## src/rtl/cpu_control_fsm_pkg.sv

```systemverilog
// Shared definitions for the 4x8-bit CPU control path: opcodes, ALU selects, FSM states.
// No logic of its own; latency and backpressure are properties of the modules that import it.
// Field positions locate opcode, dest and src/imm inside the 8-bit instruction word.
package cpu_control_fsm_pkg;

    localparam logic [3:0] OP_MOV = 4'b1000;
    localparam logic [3:0] OP_ADD = 4'b0001;
    localparam logic [3:0] OP_SUB = 4'b0010;
    localparam logic [3:0] OP_NOT = 4'b0011;

    localparam int OPC_MSB = 7;
    localparam int OPC_LSB = 4;
    localparam int RD_MSB  = 3;
    localparam int RD_LSB  = 2;
    localparam int RS_MSB  = 1;
    localparam int RS_LSB  = 0;

    typedef enum logic [1:0] {
        ALU_PASS_IMM = 2'b00,
        ALU_ADD      = 2'b01,
        ALU_SUB      = 2'b10,
        ALU_NOT      = 2'b11
    } alu_op_e;

    typedef enum logic [2:0] {
        ST_IDLE   = 3'd0,
        ST_FETCH  = 3'd1,
        ST_DECODE = 3'd2,
        ST_EXEC   = 3'd3,
        ST_WB     = 3'd4,
        ST_DONE   = 3'd5
    } state_e;

    typedef struct packed {
        logic    legal;
        alu_op_e alu_op;
    } dec_t;

    // Undefined opcodes fall back to PASS_IMM so the datapath sees a benign select.
    function automatic dec_t decode_op(input logic [3:0] opc);
        dec_t d;
        d.legal  = 1'b1;
        d.alu_op = ALU_PASS_IMM;
        case (opc)
            OP_MOV:  d.alu_op = ALU_PASS_IMM;
            OP_ADD:  d.alu_op = ALU_ADD;
            OP_SUB:  d.alu_op = ALU_SUB;
            OP_NOT:  d.alu_op = ALU_NOT;
            default: d.legal  = 1'b0;
        endcase
        return d;
    endfunction

endpackage

```

## src/rtl/cpu_control_fsm_if.sv

```systemverilog
// Board-input and datapath-control bundle between the sequencer and its neighbours.
// Pure wiring, zero latency; no backpressure (datapath always accepts controls).
// master = sequencer side, slave = board/datapath side.
interface cpu_control_fsm_if;

    logic [7:0] trainer_dip;
    logic       activate_button;
    logic [7:0] ir;
    logic [1:0] rf_rd_a;
    logic [1:0] rf_rd_b;
    logic [1:0] rf_wr_addr;
    logic       rf_we;
    logic [1:0] alu_op;
    logic [1:0] imm;
    logic       busy;
    logic       instr_done;
    logic       illegal_op;

    modport master (
        input  trainer_dip, activate_button,
        output ir, rf_rd_a, rf_rd_b, rf_wr_addr, rf_we, alu_op, imm,
               busy, instr_done, illegal_op
    );

    modport slave (
        output trainer_dip, activate_button,
        input  ir, rf_rd_a, rf_rd_b, rf_wr_addr, rf_we, alu_op, imm,
               busy, instr_done, illegal_op
    );

endinterface

```

## src/rtl/cpu_control_fsm_button_conditioner.sv

```systemverilog
// Button conditioner: 2-flop sync, optional debounce (CTRL_DEBOUNCE_EN), rising-edge pulse.
// Latency: pulse 2 cycles after input rises (plus DEBOUNCE_CYCLES when debounce is enabled).
// No backpressure: one single-cycle press_pulse per accepted press; a new press needs a release.
module cpu_control_fsm_button_conditioner #(
    parameter int DEBOUNCE_CYCLES = 16,
    parameter int CNT_W           = 5
) (
    input  logic clk,
    input  logic rst_n,
    input  logic btn_in,
    output logic press_pulse
);

    if ((2 ** CNT_W) <= DEBOUNCE_CYCLES) begin : g_bad_cnt_w
        $error("CNT_W too narrow for DEBOUNCE_CYCLES");
    end

    logic sync1_q;
    logic sync2_q;
    logic level;
    logic level_q;

    always_ff @(posedge clk or negedge rst_n) begin
        if (!rst_n) begin
            sync1_q <= 1'b0;
            sync2_q <= 1'b0;
        end else begin
            sync1_q <= btn_in;
            sync2_q <= sync1_q;
        end
    end

`ifdef CTRL_DEBOUNCE_EN
    logic [CNT_W-1:0] cnt_q;
    logic             stable_q;

    // Any low sample restarts the count; release is taken immediately.
    always_ff @(posedge clk or negedge rst_n) begin
        if (!rst_n) begin
            cnt_q    <= '0;
            stable_q <= 1'b0;
        end else if (!sync2_q) begin
            cnt_q    <= '0;
            stable_q <= 1'b0;
        end else if (!stable_q) begin
            if (cnt_q == CNT_W'(DEBOUNCE_CYCLES - 1)) begin
                stable_q <= 1'b1;
            end else begin
                cnt_q <= cnt_q + 1'b1;
            end
        end
    end

    assign level = stable_q;
`else
    assign level = sync2_q;
`endif

    always_ff @(posedge clk or negedge rst_n) begin
        if (!rst_n) begin
            level_q <= 1'b0;
        end else begin
            level_q <= level;
        end
    end

    assign press_pulse = level & ~level_q;

endmodule

```

## src/rtl/cpu_control_fsm.sv

```systemverilog
// Instruction sequencer: FETCH-DECODE-EXEC-WB-DONE per button press (debounce via CTRL_DEBOUNCE_EN).
// Latency: go at N -> rf_we at N+4, instr_done at N+5, busy N+1..N+5.
// Presses arriving while busy are dropped, never queued; trainer_dip sampled only in FETCH.
module cpu_control_fsm
    import cpu_control_fsm_pkg::*;
#(
    parameter int DEBOUNCE_CYCLES = 16,
    parameter int CNT_W           = 5
) (
    input  logic                  clk,
    input  logic                  rst_n,
    cpu_control_fsm_if.master     ctl
);

    state_e     state_q;
    state_e     state_d;
    logic [7:0] ir_q;
    logic       go;
    dec_t       dec;

    cpu_control_fsm_button_conditioner #(
        .DEBOUNCE_CYCLES (DEBOUNCE_CYCLES),
        .CNT_W           (CNT_W)
    ) u_btn (
        .clk         (clk),
        .rst_n       (rst_n),
        .btn_in      (ctl.activate_button),
        .press_pulse (go)
    );

    assign dec = decode_op(ir_q[OPC_MSB:OPC_LSB]);

    always_ff @(posedge clk or negedge rst_n) begin
        if (!rst_n) begin
            state_q <= ST_IDLE;
            ir_q    <= '0;
        end else begin
            state_q <= state_d;
            if (state_q == ST_FETCH) begin
                ir_q <= ctl.trainer_dip;
            end
        end
    end

    always_comb begin
        state_d = state_q;
        case (state_q)
            ST_IDLE:   if (go) state_d = ST_FETCH;
            ST_FETCH:  state_d = ST_DECODE;
            ST_DECODE: state_d = dec.legal ? ST_EXEC : ST_DONE;
            ST_EXEC:   state_d = ST_WB;
            ST_WB:     state_d = ST_DONE;
            ST_DONE:   state_d = ST_IDLE;
            default:   state_d = ST_IDLE;
        endcase
    end

    // Decode outputs follow ir, which only changes leaving FETCH, so they hold while idle.
    always_comb begin
        ctl.ir         = ir_q;
        ctl.rf_rd_a    = ir_q[RD_MSB:RD_LSB];
        ctl.rf_rd_b    = ir_q[RS_MSB:RS_LSB];
        ctl.imm        = ir_q[RS_MSB:RS_LSB];
        ctl.alu_op     = dec.alu_op;
        ctl.busy       = (state_q != ST_IDLE);
        ctl.rf_we      = (state_q == ST_WB);
        ctl.rf_wr_addr = 2'b00;
        ctl.instr_done = (state_q == ST_DONE);
        ctl.illegal_op = (state_q == ST_DECODE) && !dec.legal;
        if (state_q == ST_WB) begin
            ctl.rf_wr_addr = ir_q[RD_MSB:RD_LSB];
        end
    end

endmodule
```

## src/flat_wrapper.sv

```systemverilog
// flat-port wrapper written by rule: the top's interface ports become plain ports
module cpu_control_fsm_flat import cpu_control_fsm_pkg::*;
#(
    parameter int DEBOUNCE_CYCLES = 16,
    parameter int CNT_W           = 5
)
  (clk, rst_n, ctl_trainer_dip, ctl_activate_button, ctl_ir, ctl_rf_rd_a, ctl_rf_rd_b, ctl_rf_wr_addr, ctl_rf_we, ctl_alu_op, ctl_imm, ctl_busy, ctl_instr_done, ctl_illegal_op);
  cpu_control_fsm_if ctl_i ();
  input  logic clk;
  input  logic rst_n;
  input wire logic [$bits(ctl_i.trainer_dip)-1:0] ctl_trainer_dip;
  input wire logic [$bits(ctl_i.activate_button)-1:0] ctl_activate_button;
  output wire logic [$bits(ctl_i.ir)-1:0] ctl_ir;
  output wire logic [$bits(ctl_i.rf_rd_a)-1:0] ctl_rf_rd_a;
  output wire logic [$bits(ctl_i.rf_rd_b)-1:0] ctl_rf_rd_b;
  output wire logic [$bits(ctl_i.rf_wr_addr)-1:0] ctl_rf_wr_addr;
  output wire logic [$bits(ctl_i.rf_we)-1:0] ctl_rf_we;
  output wire logic [$bits(ctl_i.alu_op)-1:0] ctl_alu_op;
  output wire logic [$bits(ctl_i.imm)-1:0] ctl_imm;
  output wire logic [$bits(ctl_i.busy)-1:0] ctl_busy;
  output wire logic [$bits(ctl_i.instr_done)-1:0] ctl_instr_done;
  output wire logic [$bits(ctl_i.illegal_op)-1:0] ctl_illegal_op;
  assign ctl_i.trainer_dip = ctl_trainer_dip;
  assign ctl_i.activate_button = ctl_activate_button;
  assign ctl_ir = ctl_i.ir;
  assign ctl_rf_rd_a = ctl_i.rf_rd_a;
  assign ctl_rf_rd_b = ctl_i.rf_rd_b;
  assign ctl_rf_wr_addr = ctl_i.rf_wr_addr;
  assign ctl_rf_we = ctl_i.rf_we;
  assign ctl_alu_op = ctl_i.alu_op;
  assign ctl_imm = ctl_i.imm;
  assign ctl_busy = ctl_i.busy;
  assign ctl_instr_done = ctl_i.instr_done;
  assign ctl_illegal_op = ctl_i.illegal_op;
  cpu_control_fsm #(.DEBOUNCE_CYCLES(DEBOUNCE_CYCLES), .CNT_W(CNT_W)) u_core (.clk(clk), .rst_n(rst_n), .ctl(ctl_i));
endmodule
```

## config.mk

```make
export PLATFORM = ihp-sg13g2
export DESIGN_NAME = cpu_control_fsm_flat
export DESIGN_NICKNAME = d
export VERILOG_FILES = /design/src/rtl/cpu_control_fsm_pkg.sv /design/src/rtl/cpu_control_fsm_if.sv /design/src/rtl/cpu_control_fsm_button_conditioner.sv /design/src/rtl/cpu_control_fsm.sv /design/src/flat_wrapper.sv
export SDC_FILE = /design/constraint.sdc
export NUM_CORES = 1
export LEC_CHECK = 0
export CAP_MARGIN = 10
export CORE_AREA = 35 35 98 101
export DETAILED_ROUTE_END_ITERATION = 8
export DIE_AREA = 0 0 133 136
export DONT_BUFFER_PORTS = 1
export HOLD_SLACK_MARGIN = 0.08
export PLACE_DENSITY = 0.46
export SKIP_LAST_GASP = 1
export SLEW_MARGIN = 20
export SYNTH_ARGS = -nofsm -noshare
export SYNTH_HDL_FRONTEND = slang
export SYNTH_SLANG_ARGS = --single-unit
export TNS_END_PERCENT = 30
```

## constraint.sdc

```tcl
create_clock -name clk -period 0.99 [get_ports clk]
set_clock_uncertainty 0.05 [all_clocks]
set_input_delay 0.099 -clock clk [delete_from_list [all_inputs] [get_ports clk]]
set_output_delay 0.099 -clock clk [all_outputs]
set_load 0.02 [all_outputs]
```

==> impl_metrics.yaml, run 1 <==
layout:
  final_nets: 89
  final_cells: 76
  final_common_cell: "buf_1"
  layout_common_cells: "13 x buf_1, 11 x dfrbpq_1, 10 x dlygate4sd3_1"
  stdcell_area_sq_um: 1400
  drive_above_1_share: 0.197
  diodes: 0
  syn_to_final_growth_pct: 24.2
  final_util: 0.369
setup_path:
  cp.buffers_inverters: 1
  critPathSlowestCell: "dfrbpq_1"
  path_max_fanout: 3
  r2r_cells: 5
  path_cells: "nor2_1 > mux2_1 > nor2b_1 > buf_2"
  start_kind: "flip-flop"
  arrival_ps: 820
  rrSetupSlack_ps: 100
  crit_type: "flip-flop to output pin"
  required_ps: 840
  cp-end-kind: "output pin"
  cp_slowest_stage_delay_ps: 200
  crit_family: "flip-flops"
  r2r_start: "u_core.state_q[2]$_DFFE_PN0P_"
  r2r_end: "u_core.ctl.ir[7]$_DFFE_PN0P_"
route:
  vias: 411
  detail_route.first_pass.iterations: 2
  dr_wl_metal4_um: 0
  wl_um: 2550
  wl_metal2_um: 1180
  ant_nets: 0
  wl_per_cell_um: 33.5
  route.metal3.wl_um: 1360
  drc_errors: 0
  maxUsedRoutingLayer: "Metal3"
  drtIter0Drc: 17
  drt-vias-per-instance: 5.41
synthesis:
  yosys.area_share.simple: 0.136
  synth_mux_area_frac: 0.144
  ys_seq_area_frac: 0.607
  synth_fp_nets: 65
  ys_seq_elements: 14
  synth-xor-area-share: 0
  synth_compound_area_frac: 0.0481
  synth.distinct_cells: 15
  synth-main-ff-cell: "dfrbpq_1"
  ys_warn_count: 1
  synth_comb_area_leader: "multiplexers"
  avgSynthCellArea_sq_um: 20.9
  synth_area_sq_um: 1130
  postSynthCellCount: 54
clock_tree:
  ctsHtreeMaxLevel: 1
  cts_tree: "built"
  clk_pin_slew_ps: 70
  numCtsBuffers: 3
  clkLatencyLatePin_ps: 170
  root_buffer: "buf_2"
  cts_sinks: 14
  clockBufferDepth: 2
power:
  p_leak_uw: 0.157
  clkPwrFrac: 0.073
  p_per_area_nw_per_um2: 1590
  p_sw_uw: 707
  seq_power_share: 0.522
  sw_frac_of_total: 0.317
  comb_power_share: 0.405
  p_int_uw: 1520
  irDropWorstVdd_v: 0.0141
min_path:
  hold_depth: 0
  min-delay-start: "u_core.u_btn.sync1_q$_DFF_PN0_"
  whs_endpoint: "u_core.u_btn.level$_DFF_PN0_"
  hold_class: "flip-flop to flip-flop"
sta:
  fin_crit_sh: 0.977
  hold_viol: 0
  tns_ps: 0
  rsz0062_at_grt: "true"
  drv_slew: 0
  fin_crit_ps: 968
  finalSetupViolations: 0
  timing.fmax_mhz: 1030
  drv_fanout: 0
  slew_headroom: 0.892
  worstMarginPinSlew_ps: 270
floorplanning:
  die_x_um: 133
  core-area_sq_um: 3800
  num_io_pins: 33
  taps: 0
  dieHeight_um: 136
  dieArea_sq_um: 18100
  initial_core_util: 0.297
  rows: 16
global_routing:
  grtUsageTotal: 0.0186
  grt_pass1_wl_um: 3350
  grt_pass1_vias: 413
  grt_max_degree: 15
  antenna_found_initial: 0
  gr-total-overflow: 0
flow_run:
  cap_violations: 0
placement:
  placed_area_sq_um: 1160
  dpl.hpwl_um: 2030
  placed_cells_incl_taps: 58
  io_buffers: 0
  gp_congestion: 0.501
status:
  outcome: "finished, final reports clean"
[cell usage after synthesis (2+ instances only)]
master    instances  area share
a21o_1            2       0.022
and2_1            4       0.032
buf_1             6       0.039
nand2_1           2       0.013
nor2_1            5       0.032
nand2b_1          3       0.024
a21oi_1           2       0.016
dfrbpq_1         14        0.61
mux2_1            9        0.14
nor2b_1           2       0.016
[layer usage]
metal / track usage / up-vias
Metal5: 0 / -
Metal4: 0 / 0
Metal1: - / 228
Metal3: 0.0362 / 0
Metal2: 0.0383 / 183
[cell type report]
type                       count  area [sq um]
clock buffer                   3          27.2
timing repair buffer          26           299
sequential                    14           691
inverter                       1          7.26
multi-input combinational     32           379
fill                         250          2400
[through the flow]
step	setup slack [ps]	hold slack, ps	power (uW)
after CTS	-24.6	158	2240
after global placement	149	81.8	2040
after floorplan	191	81.2	1860
after detailed placement	132	81.9	2040
after global routing	-46.8	161	2360
final	22.4	156	2230
[power groups by stage]
stage	Sequential, uW	Clock [uW]	Combinational, uW
finish	1160	164	901
global route	1190	188	984
CTS	1170	169	901
detailed placement	1180	0	864
global placement	1170	0	862
floorplan	1270	0	586
[cell families after synthesis]
| kind of cell | after synthesis |
|---|---|
| buf+inv | 8 |
| compound gates | 5 |
| mux | 9 |
| flops | 14 |
| simple gates | 18 |
[sequential cells by signal, indices dropped and copies added (netlist names)]
signal / cells
u_core.state_q: 3
u_core.u_btn.sync1_q: 1
u_core.u_btn.level: 1
u_core.u_btn.level_q: 1
u_core.ctl.ir: 8
[worst max path at each step]
| stage | startpoint | end | cells after the start |
|---|---|---|---|
| 3_5_place_dp | u_core.state_q[2]$_DFFE_PN0P_ | u_core.ctl.ir[1]$_DFFE_PN0P_ | 4 |
| 4_1_cts | u_core.state_q[2]$_DFFE_PN0P_ | ctl_illegal_op | 4 |
| 6_report | u_core.ctl.ir[5]$_DFFE_PN0P_ | ctl_illegal_op | 4 |
| 2_1_floorplan | u_core.state_q[0]$_DFFE_PN0P_ | ctl_rf_wr_addr[0] | 4 |
| 3_3_place_gp | u_core.state_q[2]$_DFFE_PN0P_ | u_core.ctl.ir[4]$_DFFE_PN0P_ | 4 |
| 5_1_grt | u_core.ctl.ir[5]$_DFFE_PN0P_ | ctl_illegal_op | 4 |
[timing repair]
action / in CTS / in global routing
setup buffers: 0 / 3
hold endpoints to repair: 23 / 0
gates resized for setup: 4 / 3
hold buffers: 10 / 0
pin swaps: 0 / 1
endpoints found under the setup margin: 4 / 4
Power figures use the tool's default switching activity.
==> run 2, diff against run 1 <==
Settings changed: CORE_AREA 35 35 98 101 to not set, CORE_MARGIN set to 35, CORE_UTILIZATION set to 25, DIE_AREA 0 0 133 136 to not set, PLACE_DENSITY 0.46 to 0.41.
Clock period 0.99 ns to 1 ns, I/O delays scaled along.
==> run 2 against run 1 <==
Net effect: worst setup slack improved by 15 ps; largest power group unchanged; combinational power fell by 4.8%; final cell count fell by 2.6%; routed wire length fell by 4.4%; sequential share of layout area rose by 0.78 points; largest cell class unchanged; non-clock buffer count fell by 2.
==> impl_metrics.yaml, run 2 (same netlist as run 1, synthesis figures left out) <==
sta:
  tns_ps: 0
  timing.fmax_mhz: 1040
  fin_crit_sh: 0.963
  fin_crit_ps: 963
  worstMarginPinSlew_ps: 267
  hold_viol: 0
  rsz0062_at_grt: "true"
  slew_headroom: 0.893
  drv_slew: 0
  finalSetupViolations: 0
  drv_fanout: 0
  timing.final.ws_setup_ps: 37.5
route:
  detail_route.first_pass.iterations: 2
  ant_nets: 0
  dr_wl_metal4_um: 0
  drc_errors: 0
  wl_per_cell_um: 32.9
  wl_metal2_um: 1150
  drtIter0Drc: 4
  route.metal3.wl_um: 1280
  vias: 377
  wl_um: 2430
  drt-vias-per-instance: 5.09
setup_path:
  r2r_end: "u_core.ctl.ir[7]$_DFFE_PN0P_"
  r2r_start: "u_core.state_q[2]$_DFFE_PN0P_"
  path_cells: "nand2b_1 > nor2_1 > nor2b_2 > buf_2"
  cp-end-kind: "output pin"
  crit_family: "simple AND/OR/NAND/NOR gates"
  cp_slowest_stage_delay_ps: 230
  required_ps: 850
  r2r_cells: 4
  start_kind: "flip-flop"
  critPathSlowestCell: "dfrbpq_2"
  path_max_fanout: 7
  arrival_ps: 810
  rrSetupSlack_ps: 140
  cp.buffers_inverters: 1
  crit_type: "flip-flop to output pin"
min_path:
  hold_class: "flip-flop to flip-flop"
  hold_depth: 0
  whs_endpoint: "u_core.u_btn.level$_DFF_PN0_"
  min-delay-start: "u_core.u_btn.sync1_q$_DFF_PN0_"
global_routing:
  top_usage_layer: "Metal3"
  metal3_usage: 0.0347
  grt_pass1_wl_um: 3280
  use_metal2: 0.0340
  use_metal4: 0
  grt_max_degree: 15
  gr-total-overflow: 0
  grt_pass1_vias: 409
  antenna_found_initial: 0
  grtUsageTotal: 0.0173
clock_tree:
  root_buffer: "buf_2"
  numCtsBuffers: 3
  clkLatencyLatePin_ps: 170
  clockBufferDepth: 2
  cts_tree: "built"
  clk_pin_slew_ps: 70
  cts_sinks: 14
  ctsHtreeMaxLevel: 1
flow_run:
  cap_violations: 0
floorplanning:
  taps: 0
  dieArea_sq_um: 18800
  dieHeight_um: 137
  initial_core_util: 0.262
  die_x_um: 137
  core-area_sq_um: 4320
  num_io_pins: 33
  rows: 17
power:
  p_leak_uw: 0.192
  p_per_area_nw_per_um2: 1570
  irDropWorstVdd_v: 0.0108
layout:
  syn_to_final_growth_pct: 22.3
  final_nets: 87
  drive_above_1_share: 0.203
  largest_register_ffs: 8
  layout_common_cells: "11 x buf_1, 11 x dfrbpq_1, 10 x dlygate4sd3_1"
  diodes: 0
  final_cells: 74
placement:
  dpl.hpwl_um: 1990
  dp_slack_ps: 127
  gp_congestion: 0.502
  io_buffers: 0
  placed_cells_incl_taps: 58
status:
  outcome: "finished, final reports clean"
-- run 2: cell types whose count changed in the layout (fill, tap and decap cells not counted), sizes merged --
cell  before  now
buf       19   17
-- run 2: cell type report --
type / instances / area (sq um)
Fill cell: 281 / 2940
Multi-Input combinational cell: 32 / 383
Timing Repair Buffer: 24 / 276
Sequential cell: 14 / 691
Inverter: 1 / 5.44
Clock buffer: 3 / 27.2
-- run 2: per-stage QoR --
step	utilization	total power, uW	hold slack [ps]	cell area, sq um
floorplan	-	1840	82.2	1130
global placement	0.266	1990	83.0	1150
detailed placement	0.266	1990	83.1	1150
CTS	0.313	2190	155	1350
global route	0.320	2300	160	1380
finish	0.320	2180	155	1380
-- run 2: routing by layer --
layer   up-vias  share of wire
Metal1      224              -
Metal2      153           0.47
Metal3        0           0.53
Metal4        0              0
Metal5        -              0
-- run 2: worst max-delay path by stage --
stage | cells after the start | slack (ps) | startpoint | endpoint
finish | 4 | 40 | u_core.state_q[2]$_DFFE_PN0P_ | ctl_illegal_op
detailed placement | 4 | 130 | u_core.state_q[2]$_DFFE_PN0P_ | u_core.ctl.ir[1]$_DFFE_PN0P_
global route | 4 | -20 | u_core.state_q[0]$_DFFE_PN0P_ | ctl_rf_wr_addr[1]
global placement | 4 | 130 | u_core.state_q[2]$_DFFE_PN0P_ | u_core.ctl.ir[4]$_DFFE_PN0P_
CTS | 4 | -20 | u_core.state_q[2]$_DFFE_PN0P_ | ctl_illegal_op
floorplan | 4 | 200 | u_core.state_q[0]$_DFFE_PN0P_ | ctl_rf_wr_addr[0]
-- run 2: report_power, final --
group          switching (uW)  internal [uW]
combinational             489            370
sequential               98.3           1060
clock                     103           60.4
-- run 2: worst register-to-register path, stage delays in order, from the launching register on --
cell and delay, ps:
dfrbpq_2 230, nor2_2 80, and2_2 120, buf_4 120
mux2_1 160
-- run 2: what timing repair did --
action | in CTS | in global routing
setup buffers | 0 | 1
endpoints found under the hold margin | 23 | 0
hold buffers | 10 | 0
endpoints found under the setup margin | 4 | 4
pin swaps | 0 | 1
gates resized for setup | 4 | 5
==> run 3, diff against run 2 <==
Settings changed: SETUP_SLACK_MARGIN set to 0.1.
==> run 3 against run 2 <==
Net effect: non-clock buffer count grew 9; combinational power grew 15%; clock-buffer cell count is the same; first-iteration DRC count shrank 75%; register-to-register slack lost 70 ps; worst setup slack gained 29 ps; sequential power is essentially flat; final cell count grew 12%; cell area grew 7.3%; worst hold slack is essentially flat.
==> impl_metrics.yaml, run 3 (same netlist as run 1, synthesis figures left out) <==
layout:
  layout_common_cells: "19 x buf_1, 10 x dlygate4sd3_1, 10 x dfrbpq_1"
  fillCellCount: 279
  diodes: 0
  final_cells: 83
  final_common_cell: "buf_1"
  final_nets: 96
  largest_register_ffs: 8
  drive_above_1_share: 0.253
  syn_to_final_growth_pct: 31.3
clock_tree:
  numCtsBuffers: 3
  clockBufferDepth: 2
  clkLatencyLatePin_ps: 170
  clk_pin_slew_ps: 80
  cts_tree: "built"
  cts_sinks: 14
  root_buffer: "buf_2"
  ctsHtreeMaxLevel: 1
setup_path:
  r2r_start: "u_core.state_q[1]$_DFFE_PN0P_"
  r2r_end: "u_core.ctl.ir[7]$_DFFE_PN0P_"
  cp-end-kind: "output pin"
  start_kind: "flip-flop"
  arrival_ps: 780
  path_max_fanout: 2
  crit_type: "flip-flop to output pin"
  required_ps: 850
  rrSetupSlack_ps: 70
  r2r_cells: 5
min_path:
  hold_depth: 0
  hold_class: "flip-flop to flip-flop"
  min-delay-start: "u_core.u_btn.sync1_q$_DFF_PN0_"
  whs_endpoint: "u_core.u_btn.level$_DFF_PN0_"
route:
  drtIter0Drc: 1
  drt-vias-per-instance: 4.95
  route.metal3.wl_um: 1300
  dr_wl_metal4_um: 5
  vias: 411
  wl_um: 2630
  detail_route.first_pass.iterations: 3
  wl_metal2_um: 1330
  wl_per_cell_um: 31.7
  drc_errors: 0
  ant_nets: 0
global_routing:
  grt_pass1_vias: 449
  antenna_found_initial: 0
  grtUsageTotal: 0.0183
  grt_pass1_wl_um: 3530
  gr-total-overflow: 0
  grt_max_degree: 15
sta:
  drv_slew: 0
  hold_viol: 0
  fin_crit_sh: 0.934
  rsz0062_at_grt: "true"
  drv_fanout: 0
  tns_ps: 0
  slew_headroom: 0.893
  finalSetupViolations: 0
  timing.fmax_mhz: 1070
  worstMarginPinSlew_ps: 267
  fin_crit_ps: 934
  timing.final.ws_setup_ps: 66.3
  whs_ps: 155
floorplanning:
  dieHeight_um: 137
  core-area_sq_um: 4320
  num_io_pins: 33
  taps: 0
  rows: 17
  die_x_um: 137
  initial_core_util: 0.262
  dieArea_sq_um: 18800
power:
  total_power_uw: 2300
  p_per_area_nw_per_um2: 1550
  irDropWorstVdd_v: 0.00582
  p_leak_uw: 0.187
placement:
  dpl.hpwl_um: 1990
  io_buffers: 0
  placed_cells_incl_taps: 58
  dp_slack_ps: 127
  gp_congestion: 0.502
status:
  outcome: "finished, final reports clean"
flow_run:
  cap_violations: 0
-- run 3: changes by cell type in the layout (fill, tap and decap cells not counted), sizes merged --
| cell | before | now |
|---|---|---|
| buf | 17 | 26 |
-- run 3: cell type report --
class / count / area, sq um / share of cell area
Sequential cell: 14 / 693 / 0.467
Inverter: 1 / 10.9 / 0.00733
Timing Repair Buffer: 33 / 357 / 0.241
Multi-Input combinational cell: 32 / 396 / 0.267
Clock buffer: 3 / 27.2 / 0.0183
-- run 3: worst max-delay path by stage --
| stage | from | end | depth (start not counted) |
|---|---|---|---|
| after detailed placement | u_core.state_q[2]$_DFFE_PN0P_ | u_core.ctl.ir[1]$_DFFE_PN0P_ | 4 |
| after CTS | u_core.ctl.ir[4]$_DFFE_PN0P_ | ctl_illegal_op | 4 |
| after global routing | u_core.state_q[2]$_DFFE_PN0P_ | ctl_illegal_op | 4 |
| after floorplan | u_core.state_q[0]$_DFFE_PN0P_ | ctl_rf_wr_addr[0] | 4 |
| final | u_core.ctl.ir[4]$_DFFE_PN0P_ | ctl_illegal_op | 4 |
| after global placement | u_core.state_q[2]$_DFFE_PN0P_ | u_core.ctl.ir[4]$_DFFE_PN0P_ | 4 |
-- run 3: through the flow --
step / util / instance area (sq um)
after floorplan: - / 1130
after global placement: 0.266 / 1150
after detailed placement: 0.266 / 1150
after CTS: 0.327 / 1410
after global routing: 0.344 / 1480
final: 0.344 / 1480
-- run 3: critical path, cell delays in order (launching register included) --
cell and delay, ps:
dfrbpq_1 200, nor2_2 60, mux2_1 170, nor2b_1 70, buf_2 110
-- run 3: power by group --
part / internal, uW / switching [uW]
registers: 1060 / 88.0
logic: 439 / 549
clock network: 60.4 / 104
-- run 3: metal layers --
metal / part of all wire / track usage
Metal5: 0 / 0
Metal4: 0.0019 / 0
Metal3: 0.49 / 0.0353
Metal2: 0.50 / 0.0380
-- run 3: what timing repair did --
item / in CTS / in global routing
resized for setup: 11 / 5
hold buffers: 10 / 0
gates cloned: 0 / 0
setup buffers: 6 / 4
setup endpoints to repair: 4 / 15
pin swaps: 1 / 0
endpoints found under the hold margin: 23 / 0
